## src/rtl/ser_pkg.sv

```systemverilog
// Shared FSM state type and default word length for the serial word feeder.
package ser_pkg;

  localparam int unsigned SER_WIDTH_DEFAULT = 8;

  typedef enum logic [1:0] {
    IDLE  = 2'd0,
    CLR   = 2'd1,
    SHIFT = 2'd2
  } ser_state_e;

endpackage

```

## src/rtl/serial_word_feeder.sv

```systemverilog
// Parallel-to-serial word feeder: LSB first, each word framed by a one-cycle ser_clr pulse.
// Optional SER_BACKPRESSURE_EN adds the ser_ready handshake on the serial side.
module serial_word_feeder
  import ser_pkg::*;
#(
  parameter int unsigned WIDTH = SER_WIDTH_DEFAULT
) (
  input  logic             clk,
  input  logic             areset_n,
  input  logic             in_valid,
  output logic             in_ready,
  input  logic [WIDTH-1:0] in_data,
  output logic             ser_clr,
  output logic             ser_valid,
  output logic             ser_x,
  output logic             ser_last
`ifdef SER_BACKPRESSURE_EN
  ,
  input  logic             ser_ready
`endif
);

  localparam int unsigned      CNT_W = $clog2(WIDTH);
  localparam logic [CNT_W-1:0] LAST  = CNT_W'(WIDTH - 1);

  ser_state_e       state;
  logic [WIDTH-1:0] shift_reg;
  logic [CNT_W-1:0] cnt;
  logic             accept;
  logic             final_bit;
  logic             load;

`ifdef SER_BACKPRESSURE_EN
  assign accept = ser_ready;
`else
  assign accept = 1'b1;
`endif

  // A new word may be taken in the same cycle the previous word's last bit leaves.
  assign final_bit = (state == SHIFT) && (cnt == LAST) && accept;
  assign in_ready  = (state == IDLE) || final_bit;
  assign load      = in_valid && in_ready;

  always_ff @(posedge clk or negedge areset_n) begin
    if (!areset_n) begin
      state     <= IDLE;
      shift_reg <= '0;
      cnt       <= '0;
      ser_clr   <= 1'b0;
      ser_valid <= 1'b0;
      ser_x     <= 1'b0;
      ser_last  <= 1'b0;
    end else begin
      ser_clr   <= 1'b0;
      ser_valid <= 1'b0;
      ser_x     <= 1'b0;
      ser_last  <= 1'b0;
      if (load) begin
        state     <= CLR;
        shift_reg <= in_data;
        cnt       <= '0;
        ser_clr   <= 1'b1;
      end else begin
        case (state)
          CLR: begin
            state     <= SHIFT;
            ser_valid <= 1'b1;
            ser_x     <= shift_reg[0];
          end
          SHIFT: begin
            if (!accept) begin
              // Downstream stalled: present the same bit again.
              ser_valid <= 1'b1;
              ser_x     <= ser_x;
              ser_last  <= ser_last;
            end else if (cnt == LAST) begin
              state <= IDLE;
            end else begin
              shift_reg <= shift_reg >> 1;
              cnt       <= cnt + CNT_W'(1);
              ser_valid <= 1'b1;
              ser_x     <= shift_reg[1];
              ser_last  <= ((cnt + CNT_W'(1)) == LAST);
            end
          end
          default: state <= IDLE;
        endcase
      end
    end
  end

endmodule

```

## config.mk

```make
export PLATFORM = asap7
export DESIGN_NAME = serial_word_feeder
export DESIGN_NICKNAME = d
export VERILOG_FILES = /design/src/rtl/ser_pkg.sv /design/src/rtl/serial_word_feeder.sv
export SDC_FILE = /design/constraint.sdc
export NUM_CORES = 1
export LEC_CHECK = 0
export BUFFER_PORTS_ARGS = -buffer_cell BUFx2_ASAP7_75t_R
export CAP_MARGIN = 5
export CORE_MARGIN = 1.2
export CORE_UTILIZATION = 54
export CORNER = BC
export CTS_CLUSTER_SIZE = 30
export DETAILED_ROUTE_END_ITERATION = 12
export PLACE_DENSITY = 0.82
export SLEW_MARGIN = 20
export SYNTH_ARGS = -nofsm -noshare
export SYNTH_HDL_FRONTEND = slang
export SYNTH_SLANG_ARGS = --single-unit
```

## constraint.sdc

```tcl
# times in ps, capacitances in fF
create_clock -name clk -period 190 [get_ports clk]
set_input_delay 19 -clock clk [delete_from_list [all_inputs] [get_ports clk]]
set_output_delay 19 -clock clk [all_outputs]
set_load 1 [all_outputs]
```

Word level (Yosys, flattened, before mapping). Cells that the tools add are included.

Bits in registers: 17. Logic and storage cells: 39.

Add/sub/neg operators: 1. Eq/ne operators: 6. Multiplexer cells: 19. Reductions and logical operators: 6.

Operators with widths (number): 8-bit 2-to-1 mux (3); 3-bit 2-to-1 mux (3); 1-bit 2-to-1 mux (8); 3-bit == test (second input constant) (2); 2-bit 2-to-1 mux (2); 1-bit case mux with 2 select lines (2); 2-bit case mux with 2 select lines (1); 3-bit by 1-bit adder with 3-bit output (second input constant) (1); 3-bit by 2-bit inequality test with 1-bit output (second input constant) (1); 2-bit by 1-bit == test with 1-bit output (second input constant) (1); 2-bit == test (second input constant) (1); 1-bit logical AND (2); 2-bit zero test (1); 2-bit inequality test (second input constant) (1); 2-bit AND reduction (1); 2-bit nonzero test (1); 1-bit logical OR (1).

Logic depth before layout (Yosys ltp). Gate-level depths: netlist of run 1.

Depth in word-level cells: 6. Gate-level depth with buffers: 5. Mapped depth without buffers: 4.

Least setup slack after synthesis of run 1. No wires, ideal clock.

Path kind: register -> register. Start point: reg cnt[2]. End point: reg shift_reg[1]. Setup time: 5.9 ps. Arrival time: 137.6 ps. Data required time: 184.1 ps. Setup slack: 46.5 ps. Stages on the path, launching flop included: 5. Buffers on the path: 0. Clock period less this slack: 143.5 ps. Cell sequence: DFFASRHQNx1 -> NOR3x2 -> OAI21x1 -> INVx4 -> AO222x2.

Cells in the longest elaborated chain, start to end: 6. Elaborated cells between the ends (all ways): 8.

RTL lines: start, declared (line serial_word_feeder.sv:28) `logic [CNT_W-1:0] cnt;`; start signal, assigned (line serial_word_feeder.sv:80) `cnt <= cnt + CNT_W'(1);`; 3-bit == test * (line serial_word_feeder.sv:40) `assign final_bit = (state == SHIFT) && (cnt == LAST) && accept;`; 1-bit logical AND * (line serial_word_feeder.sv:40); 1-bit logical OR * (line serial_word_feeder.sv:41) `assign in_ready = (state == IDLE) || final_bit;`; 1-bit logical AND * (line serial_word_feeder.sv:42) `assign load = in_valid && in_ready;`; net load (line serial_word_feeder.sv:31) `logic load;`; 2-bit inequality test (no source line) or 2-bit nonzero test (tied branches); 2-bit AND reduction (no source line); end signal, assigned (line serial_word_feeder.sv:60) `shift_reg <= in_data;`; end signal, assigned (line serial_word_feeder.sv:79) `shift_reg <= shift_reg >> 1;`; end, declared (line serial_word_feeder.sv:27) `logic [WIDTH-1:0] shift_reg;`.

The timed path passes the listed nets; every way through them passes the cells marked *. A chain may end at the register's enable or synchronous reset.

Worst setup path after layout of run 1.
Start point: reg cnt[1]. End point: out in_ready.

Cells in the longest elaborated chain, start to end: 3.

RTL lines: 3-bit == test (line serial_word_feeder.sv:40); 1-bit logical AND (line serial_word_feeder.sv:40); 1-bit logical OR (line serial_word_feeder.sv:41); end, declared (line serial_word_feeder.sv:11) `output logic in_ready,`.

Every way passes these cells.

==> results of run 1 <==
## repair_timing
action | in CTS | in global routing
endpoints found under the hold margin | 17 | 0
endpoints found under the setup margin | 0 | 0
hold buffers | 1 | 0
## cell usage in the layout (no fill, tap or decap)
master	netlist	routed
BUFx2	0	20
INVx1	18	18
DFFASRHQNx1	17	17
TIEHIx1	1	17
AO21x1	4	4
AND4x1	4	4
AO221x2	4	4
AO222x2	3	3
OA21x2	2	2
AND2x2	2	2
NOR2x1	2	2
AO32x1	2	2
NOR3x2	1	1
OAI21x1	1	1
INVx4	1	1
AND3x1	1	1
OR3x2	1	1
AND3x2	1	1
AO221x1	1	1
OR3x1	1	1
OA211x2	1	1
AO31x2	1	1
AOI21x1	1	1
XOR2x2	1	1
BUFx3	3	1
## logic make-up (layout without fill, tap and decap cells)
group | Yosys count | count (layout) | synth area share
AO/OA/AOI/OAI | 20 | 20 | 0.220
XOR/XNOR | 1 | 1 | 0.0132
buffers and inverters | 24 | 40 | 0.117
flip-flops | 17 | 17 | 0.529
other | 1 | 17 | 0.00359
AND/OR/NAND/NOR | 13 | 13 | 0.117
## layout make-up
class | count | area, um2
clock buffers | 4 | 0.292
fillers | 124 | 6.69
inverters | 19 | 0.875
multi-input cells | 34 | 4.27
flip-flops and latches | 17 | 6.44
well taps | 34 | 0.991
tie cells | 17 | 0.744
repair buffers | 17 | 1.25
## worst max-delay path: stages, from the launching register on
cell	delay, ps
DFFASRHQNx1	65
NOR3x2	22
OA21x2	21
BUFx2	14
## per-stage QoR
stage / cell area [um2] / instances / total power [W] / hold slack (ps) / utilization
floorplan: 12.9 / 92 / 0.000471 / 2.10 / -
global route: 14.9 / 142 / 0.000577 / 1.11 / 0.690
detailed placement: 14.5 / 137 / 0.000487 / 25.9 / 0.673
finish: 14.9 / 142 / 0.000554 / 0.570 / 0.690
CTS: 14.9 / 142 / 0.000556 / 1.52 / 0.690
global placement: 14.5 / 137 / 0.000483 / 25.7 / 0.673
## metal layers
| metal | GRT usage | vias up | share of wire |
|---|---|---|---|
| M7 | 0 | - | 0 |
| M3 | 0.103 | 35 | 0.49 |
| M1 | - | 306 | - |
| M5 | 0.0323 | 0 | 0.061 |
| M2 | 0.105 | 457 | 0.36 |
| M6 | 0 | 0 | 0 |
| M4 | 0.0207 | 11 | 0.081 |
## final timing paths
kind,to,start,slack [ps],cells after the start
worst max-delay path,in_ready,cnt[1]$_DFFE_PN0P_,16,3
worst min-delay path,state[0]$_DFFE_PN0P_,areset_n,0.6,2
worst max register to register,shift_reg[2]$_DFFE_PN0P_,state[1]$_DFFE_PN0P_,29,3
worst min register to register,shift_reg[7]$_DFFE_PN0P_,shift_reg[7]$_DFFE_PN0P_,50,2
max in group asynchronous,shift_reg[0]$_DFFE_PN0P_,areset_n,176,2
min in group clk,shift_reg[1]$_DFFE_PN0P_,in_data[1],3,2
## where the power goes
part | total (W) | internal, W | switching (W) | leakage [nW]
Combinational | 0.000239 | 0.000126 | 0.000112 | 3.58
Clock | 0.0000686 | 0.0000281 | 0.0000404 | 0.174
Sequential | 0.000247 | 0.000199 | 0.0000485 | 1.88
Total | 0.000554 | 0.000353 | 0.000201 | 5.62
==> flow_summary.yaml, run 1 <==
timing:
  final_max_slew_viol_count: 0
  finClkSkew_ps: 2.35
  setup-tns-final_ps: 0
  hold_viol: 0
  maxSlewHeadroom: 0.817
  max_freq_ghz: 5.75
  worst_pin_slew_ps: 58.6
  layout_min_cycle_time_ps: 174
  fin_crit_sh: 0.915
  rsz0062_at_grt: "false"
  setup_viol: 0
  setup_slack_ps: 16.2
worst_hold_path:
  min_path_type: "in2async"
synthesis:
  ys_seq_area_frac: 0.529
  synth_flop_cell: "DFFASRHQNx1"
  synthCells: 76
  synth_most_common_cell: "INVx1"
  ys_seq_elements: 17
  synth_cell_types: 25
  synthesis.area_um2: 12.2
  yosys-top-cells-count: "18 x INVx1, 17 x DFFASRHQNx1, 4 x AND4x1, 4 x AO21x1, 4 x AO221x2"
  ys_warn_count: 1
  synthArstFlopShare: 1.00
  synth.avg_cell_area_um2: 0.160
  synth_area_leader_cell: "DFFASRHQNx1"
  netlist.area_leader.share: 0.529
  netlist_top_cells_area: "DFFASRHQNx1 53%, INVx1 6.5%, AO221x2 5.3%"
final_layout:
  nets: 120
  syn2layout_area_growth_pct: 22.0
  antenna_cells: 0
  largest_register_ffs: 8
  drive_gt1_frac: 0.361
critical_path:
  critical_path_class: "reg2out"
  cp.arrival_ps: 155
  critPathRequiredTime_ps: 171
  startpoint_type: "flip-flop"
  endpoint_kind: "primary output"
  crit_fanout: 6
drt:
  vias: 809
  wl_per_cell_um: 1.39
  vias_per_cell: 5.70
  wl_m4_um: 16
  drt_drc_violations_left: 0
  dr.first_iter.drc_count: 38
  wl_um: 198
  antenna_left: 0
  wl_m2_um: 72
  drt_first_pass_iters: 3
  route.m3.wl_um: 97
floorplanning:
  coreArea_um2: 21.6
  die_w_um: 7.15
  dieArea_um2: 51.1
  io_pins: 16
  start_util: 0.565
  die_h_um: 7.15
  rows: 17
cts:
  worstSkewPairLatency_ps: 32
  cts_buffers: 3
  htreeDepth: 1
  root_buffer: "BUFx2"
  cts_setup_buffers: 0
  cts_tree: "built"
  cts_resized: 0
  clock_path_buffers: 2
  clock-sinks: 17
  clkSlewWorstSetupHoldPaths_ps: 21
global_route:
  grt_pass1_vias: 766
  gr-usage-all-layers: 0.0529
  grt_max_degree: 18
  grt_pass1_wl_um: 334
  grt-ovfl-total: 0
place:
  io_buffers: 15
  dp_hpwl_um: 150
  post-place-ws_ps: 31.8
  gp_congestion: 0.455
power:
  leakage_nw: 5.62
  p_per_area_nw_per_um2: 37300
  ir_drop_uv: 12200
job:
  drv_cap: 0
run_status:
  status: "finished clean"
Note: power is estimated with default switching activity, not from simulation.
==> run 2: changes to the inputs <==
--- a/config.mk
+++ b/config.mk
@@ -6,9 +6,11 @@
 export NUM_CORES = 1
 export LEC_CHECK = 0
 export BUFFER_PORTS_ARGS = -buffer_cell BUFx2_ASAP7_75t_R
-export CAP_MARGIN = 5
+export CELL_PAD_IN_SITES_DETAIL_PLACEMENT = 1
+export CELL_PAD_IN_SITES_GLOBAL_PLACEMENT = 2
+export CORE_ASPECT_RATIO = 1.75
 export CORE_MARGIN = 1.2
-export CORE_UTILIZATION = 54
+export CORE_UTILIZATION = 37
 export CORNER = BC
 export CTS_CLUSTER_SIZE = 30
 export DETAILED_ROUTE_END_ITERATION = 12
==> flow_summary.yaml, run 2 (synthesis results as in run 1) <==
run_status:
  status: "finished clean"
cts:
  cts_tree: "built"
  htreeDepth: 1
  cts_resized: 0
  root_buffer: "BUFx2"
  cts_buffers: 3
  clkSlewWorstSetupHoldPaths_ps: 22
  clock-sinks: 17
  cts_setup_buffers: 0
  postCtsHoldBufs: 1
  clock_path_buffers: 2
  worstSkewPairLatency_ps: 33
place:
  gp_congestion: 0.455
  io_buffers: 15
  place_area_um2: 15.2
  dp_hpwl_um: 184
floorplanning:
  io_pins: 16
  coreArea_um2: 31.1
  start_util: 0.392
  dieArea_um2: 67.3
  rows: 27
  die_w_um: 6.74
  die_h_um: 9.99
power:
  leakage_nw: 5.70
  ir_drop_uv: 6200
  p_per_area_nw_per_um2: 36100
final_layout:
  nets: 121
  multiInputGateArea_um2: 4.27
  drive_gt1_frac: 0.367
  final_area_um2: 15.5
  syn2layout_area_growth_pct: 27.5
  layout_common_cells: "20 x BUFx2, 18 x INVx1, 17 x DFFASRHQNx1, 17 x TIEHIx1"
  antenna_cells: 0
  filler_cell_count: 227
  final_common_cell: "BUFx2"
  largest_register_ffs: 8
  regArea_um2: 6.44
critical_path:
  startpoint_type: "flip-flop"
  max_stage_delay_ps: 65
  critical_path.cell_chain: "NOR3x2 -> OA21x2 -> BUFx2"
  r2r_end: "shift_reg[2]$_DFFE_PN0P_"
  cp.arrival_ps: 158
  endpoint_kind: "primary output"
  r2r_slack_ps: 25
  critical_path_class: "reg2out"
  reg2regPathDepth: 3
  path_delay_family: "flip-flops"
  critPathRequiredTime_ps: 171
  cp_slowest_cell: "DFFASRHQNx1"
  crit_fanout: 6
  rr_startpoint: "cnt[1]$_DFFE_PN0P_"
  worstPathBufferInverterCount: 1
drt:
  wl_um: 222
  route.m3.wl_um: 125
  vias: 829
  drt_drc_violations_left: 0
  highest_layer: "M5"
  wl_m4_um: 13
  wl_per_cell_um: 1.36
  dr.first_iter.drc_count: 4
  vias_per_cell: 5.09
  wl_m2_um: 70
  drt_first_pass_iters: 2
  antenna_left: 0
timing:
  setup-tns-final_ps: 0
  fin_crit_sh: 0.929
  setup_viol: 0
  max_freq_ghz: 5.66
  finClkSkew_ps: 2.76
  hold_viol: 0
  final_max_slew_viol_count: 0
  maxSlewHeadroom: 0.815
  whs_ps: 2.15
  layout_min_cycle_time_ps: 177
  rsz0062_at_grt: "false"
  worst_pin_slew_ps: 59.0
global_route:
  grt_pass1_wl_um: 367
  grt_pass1_vias: 849
  gr-usage-all-layers: 0.0440
  grt-ovfl-total: 0
  grt_max_degree: 18
worst_hold_path:
  min_path_type: "in2async"
job:
  drv_cap: 0
[run 2: cell types whose count changed in the layout (fill, tap and decap cells not counted)]
| cell | delta |
|---|---|
| BUFx3 | +1 |
[run 2: worst max path at each step]
stage	start	end	slack, ps	depth (start not counted)
floorplan	cnt[2]$_DFFE_PN0P_	shift_reg[1]$_DFFE_PN0P_	46	4
global placement	cnt[1]$_DFFE_PN0P_	shift_reg[2]$_DFFE_PN0P_	34	3
detailed placement	cnt[1]$_DFFE_PN0P_	shift_reg[2]$_DFFE_PN0P_	30	3
CTS	cnt[1]$_DFFE_PN0P_	in_ready	14	3
global route	cnt[1]$_DFFE_PN0P_	in_ready	10	3
finish	cnt[1]$_DFFE_PN0P_	in_ready	13	3
[run 2: area by class of cell]
cell class	instances	area share
multi-input cells	34	0.275
clock buffers	4	0.0188
well taps	54	0.101
repair buffers	18	0.0863
tie cells	17	0.0478
flip-flops and latches	17	0.415
inverters	19	0.0563
[run 2: power breakdown]
group | leakage (nW) | total, W | internal [W] | switching (W)
logic | 3.65 | 0.000252 | 0.000131 | 0.000121
registers | 1.88 | 0.000240 | 0.000199 | 0.0000413
clock network | 0.174 | 0.0000692 | 0.0000282 | 0.0000411
total | 5.70 | 0.000561 | 0.000358 | 0.000203
[run 2: through the flow]
stage | power (W) | util | setup slack [ps] | cells
2_1_floorplan | 0.000471 | - | 46.5 | 92
3_3_place_gp | 0.000493 | 0.488 | 34.0 | 158
3_5_place_dp | 0.000497 | 0.488 | 30.0 | 158
4_1_cts | 0.000564 | 0.500 | 14.3 | 163
5_1_grt | 0.000584 | 0.500 | 9.74 | 163
6_report | 0.000561 | 0.500 | 13.5 | 163
[run 2: routing by layer]
layer,up-vias,track usage
M6,0,0
M7,-,0
M3,34,0.103
M1,308,-
M5,0,0.0219
M4,13,0.0137
M2,474,0.0720
==> run 3: changes to the inputs <==
--- a/config.mk
+++ b/config.mk
@@ -5,16 +5,15 @@
 export SDC_FILE = /design/constraint.sdc
 export NUM_CORES = 1
 export LEC_CHECK = 0
-export BUFFER_PORTS_ARGS = -buffer_cell BUFx2_ASAP7_75t_R
 export CELL_PAD_IN_SITES_DETAIL_PLACEMENT = 1
 export CELL_PAD_IN_SITES_GLOBAL_PLACEMENT = 2
-export CORE_ASPECT_RATIO = 1.75
 export CORE_MARGIN = 1.2
-export CORE_UTILIZATION = 37
+export CORE_UTILIZATION = 44
 export CORNER = BC
 export CTS_CLUSTER_SIZE = 30
 export DETAILED_ROUTE_END_ITERATION = 12
-export PLACE_DENSITY = 0.82
+export DONT_BUFFER_PORTS = 1
+export PLACE_DENSITY = 0.86
 export SLEW_MARGIN = 20
 export SYNTH_ARGS = -nofsm -noshare
 export SYNTH_HDL_FRONTEND = slang
==> constraint.sdc (replaced) <==
# times in ps, capacitances in fF
create_clock -name clk -period 210 [get_ports clk]
set_input_delay 21 -clock clk [delete_from_list [all_inputs] [get_ports clk]]
set_output_delay 21 -clock clk [all_outputs]
set_load 1 [all_outputs]
==> flow_summary.yaml, run 3 (synthesis results as in run 1) <==
final_layout:
  utilization: 0.572
  antenna_cells: 0
  final_common_cell: "INVx1"
  final_area_um2: 14.4
  drive_gt1_frac: 0.317
  stdcell_count: 137
  largest_register_ffs: 8
  syn2layout_area_growth_pct: 18.2
  nets: 113
  layout_common_cells: "18 x INVx1, 17 x DFFASRHQNx1, 17 x TIEHIx1"
place:
  io_buffers: 0
  dp_hpwl_um: 156
  placed_cells: 123
  gp_congestion: 0.453
  post-place-ws_ps: 41.4
  place_area_um2: 13.4
timing:
  finClkSkew_ps: 2.75
  setup_slack_ps: 37.1
  setup-tns-final_ps: 0
  maxSlewHeadroom: 0.815
  setup_viol: 0
  max_freq_ghz: 5.78
  rsz0062_at_grt: "false"
  hold_viol: 0
  layout_min_cycle_time_ps: 173
  worst_pin_slew_ps: 59.1
  fin_crit_sh: 0.823
  final_max_slew_viol_count: 0
critical_path:
  endpoint_kind: "flip-flop"
  rr_startpoint: "state[0]$_DFFE_PN0P_"
  cp.arrival_ps: 201
  critPathRequiredTime_ps: 238
  r2r_end: "shift_reg[0]$_DFFE_PN0P_"
  reg2regPathDepth: 3
  crit_fanout: 11
  r2r_slack_ps: 37
  startpoint_type: "flip-flop"
  critical_path_class: "reg2reg"
global_route:
  gr-usage-all-layers: 0.0451
  grt_max_degree: 18
  grt_pass1_wl_um: 344
  grt-ovfl-total: 0
  grt_pass1_vias: 743
drt:
  vias_per_cell: 5.74
  dr.first_iter.drc_count: 37
  vias: 786
  wl_per_cell_um: 1.48
  wl_um: 203
  drt_first_pass_iters: 2
  drt_drc_violations_left: 0
  antenna_left: 0
floorplanning:
  die_w_um: 7.66
  start_util: 0.484
  die_h_um: 7.66
  dieArea_um2: 58.7
  io_pins: 16
  coreArea_um2: 25.2
  rows: 18
power:
  leakage_nw: 5.23
  ir_drop_uv: 12800
  p_per_area_nw_per_um2: 33400
cts:
  cts_resized: 0
  clock_path_buffers: 2
  cts_setup_buffers: 0
  clock-sinks: 17
  root_buffer: "BUFx2"
  cts_buffers: 3
  clkSlewWorstSetupHoldPaths_ps: 22
  htreeDepth: 1
  cts_tree: "built"
  postCtsHoldBufs: 10
  worstSkewPairLatency_ps: 32
worst_hold_path:
  min_path_type: "in2async"
job:
  drv_cap: 0
run_status:
  status: "finished clean"
-- run 3: cell count changes in the layout (fill, tap and decap cells not counted) --
cell   delta
BUFx2     -6
BUFx3     -2
-- run 3: power breakdown --
group | total (W) | internal (W) | leakage [nW] | switching [W]
clock network | 0.0000614 | 0.0000255 | 0.174 | 0.0000359
registers | 0.000227 | 0.000180 | 1.88 | 0.0000469
logic | 0.000193 | 0.000101 | 3.18 | 0.0000926
-- run 3: layer usage --
layer  share of wire  routed length (um)  GRT usage  vias up
M3              0.47                  95     0.0875       39
M4             0.084                  17     0.0169        8
M5             0.034                   7     0.0145        0
M6                 0                   0          0        0
M2              0.40                  82      0.102      447
M1                 -                   -          -      292
M7                 0                   0          0        -
-- run 3: worst max-delay path by stage --
stage	from	to	slack [ps]	depth (start not counted)
final	state[0]$_DFFE_PN0P_	shift_reg[0]$_DFFE_PN0P_	37	3
after global routing	state[0]$_DFFE_PN0P_	shift_reg[0]$_DFFE_PN0P_	31	3
after CTS	state[0]$_DFFE_PN0P_	shift_reg[0]$_DFFE_PN0P_	39	3
after detailed placement	state[0]$_DFFE_PN0P_	shift_reg[2]$_DFFE_PN0P_	41	3
after global placement	state[0]$_DFFE_PN0P_	shift_reg[2]$_DFFE_PN0P_	44	3
after floorplan	cnt[2]$_DFFE_PN0P_	shift_reg[1]$_DFFE_PN0P_	66	4
-- run 3: cell type report --
class,instances,area [um2]
Fill cell,184,10.8
Sequential cell,17,6.44
Multi-Input combinational cell,34,4.27
Tap cell,36,1.05
Inverter,19,0.875
Tie cell,17,0.744
Timing Repair Buffer,10,0.729
Clock buffer,4,0.292
-- run 3: critical path, stage by stage, from the launching register on --
cell	delay, ps
DFFASRHQNx1	66
INVx1	23
AO221x1	42
AO222x2	36
-- run 3: per-stage QoR --
stage / hold WS, ps / total power (W)
finish: 2.85 / 0.000481
floorplan: 4.10 / 0.000426
detailed placement: 4.48 / 0.000418
global route: 3.30 / 0.000501
global placement: 4.49 / 0.000416
CTS: 3.63 / 0.000484
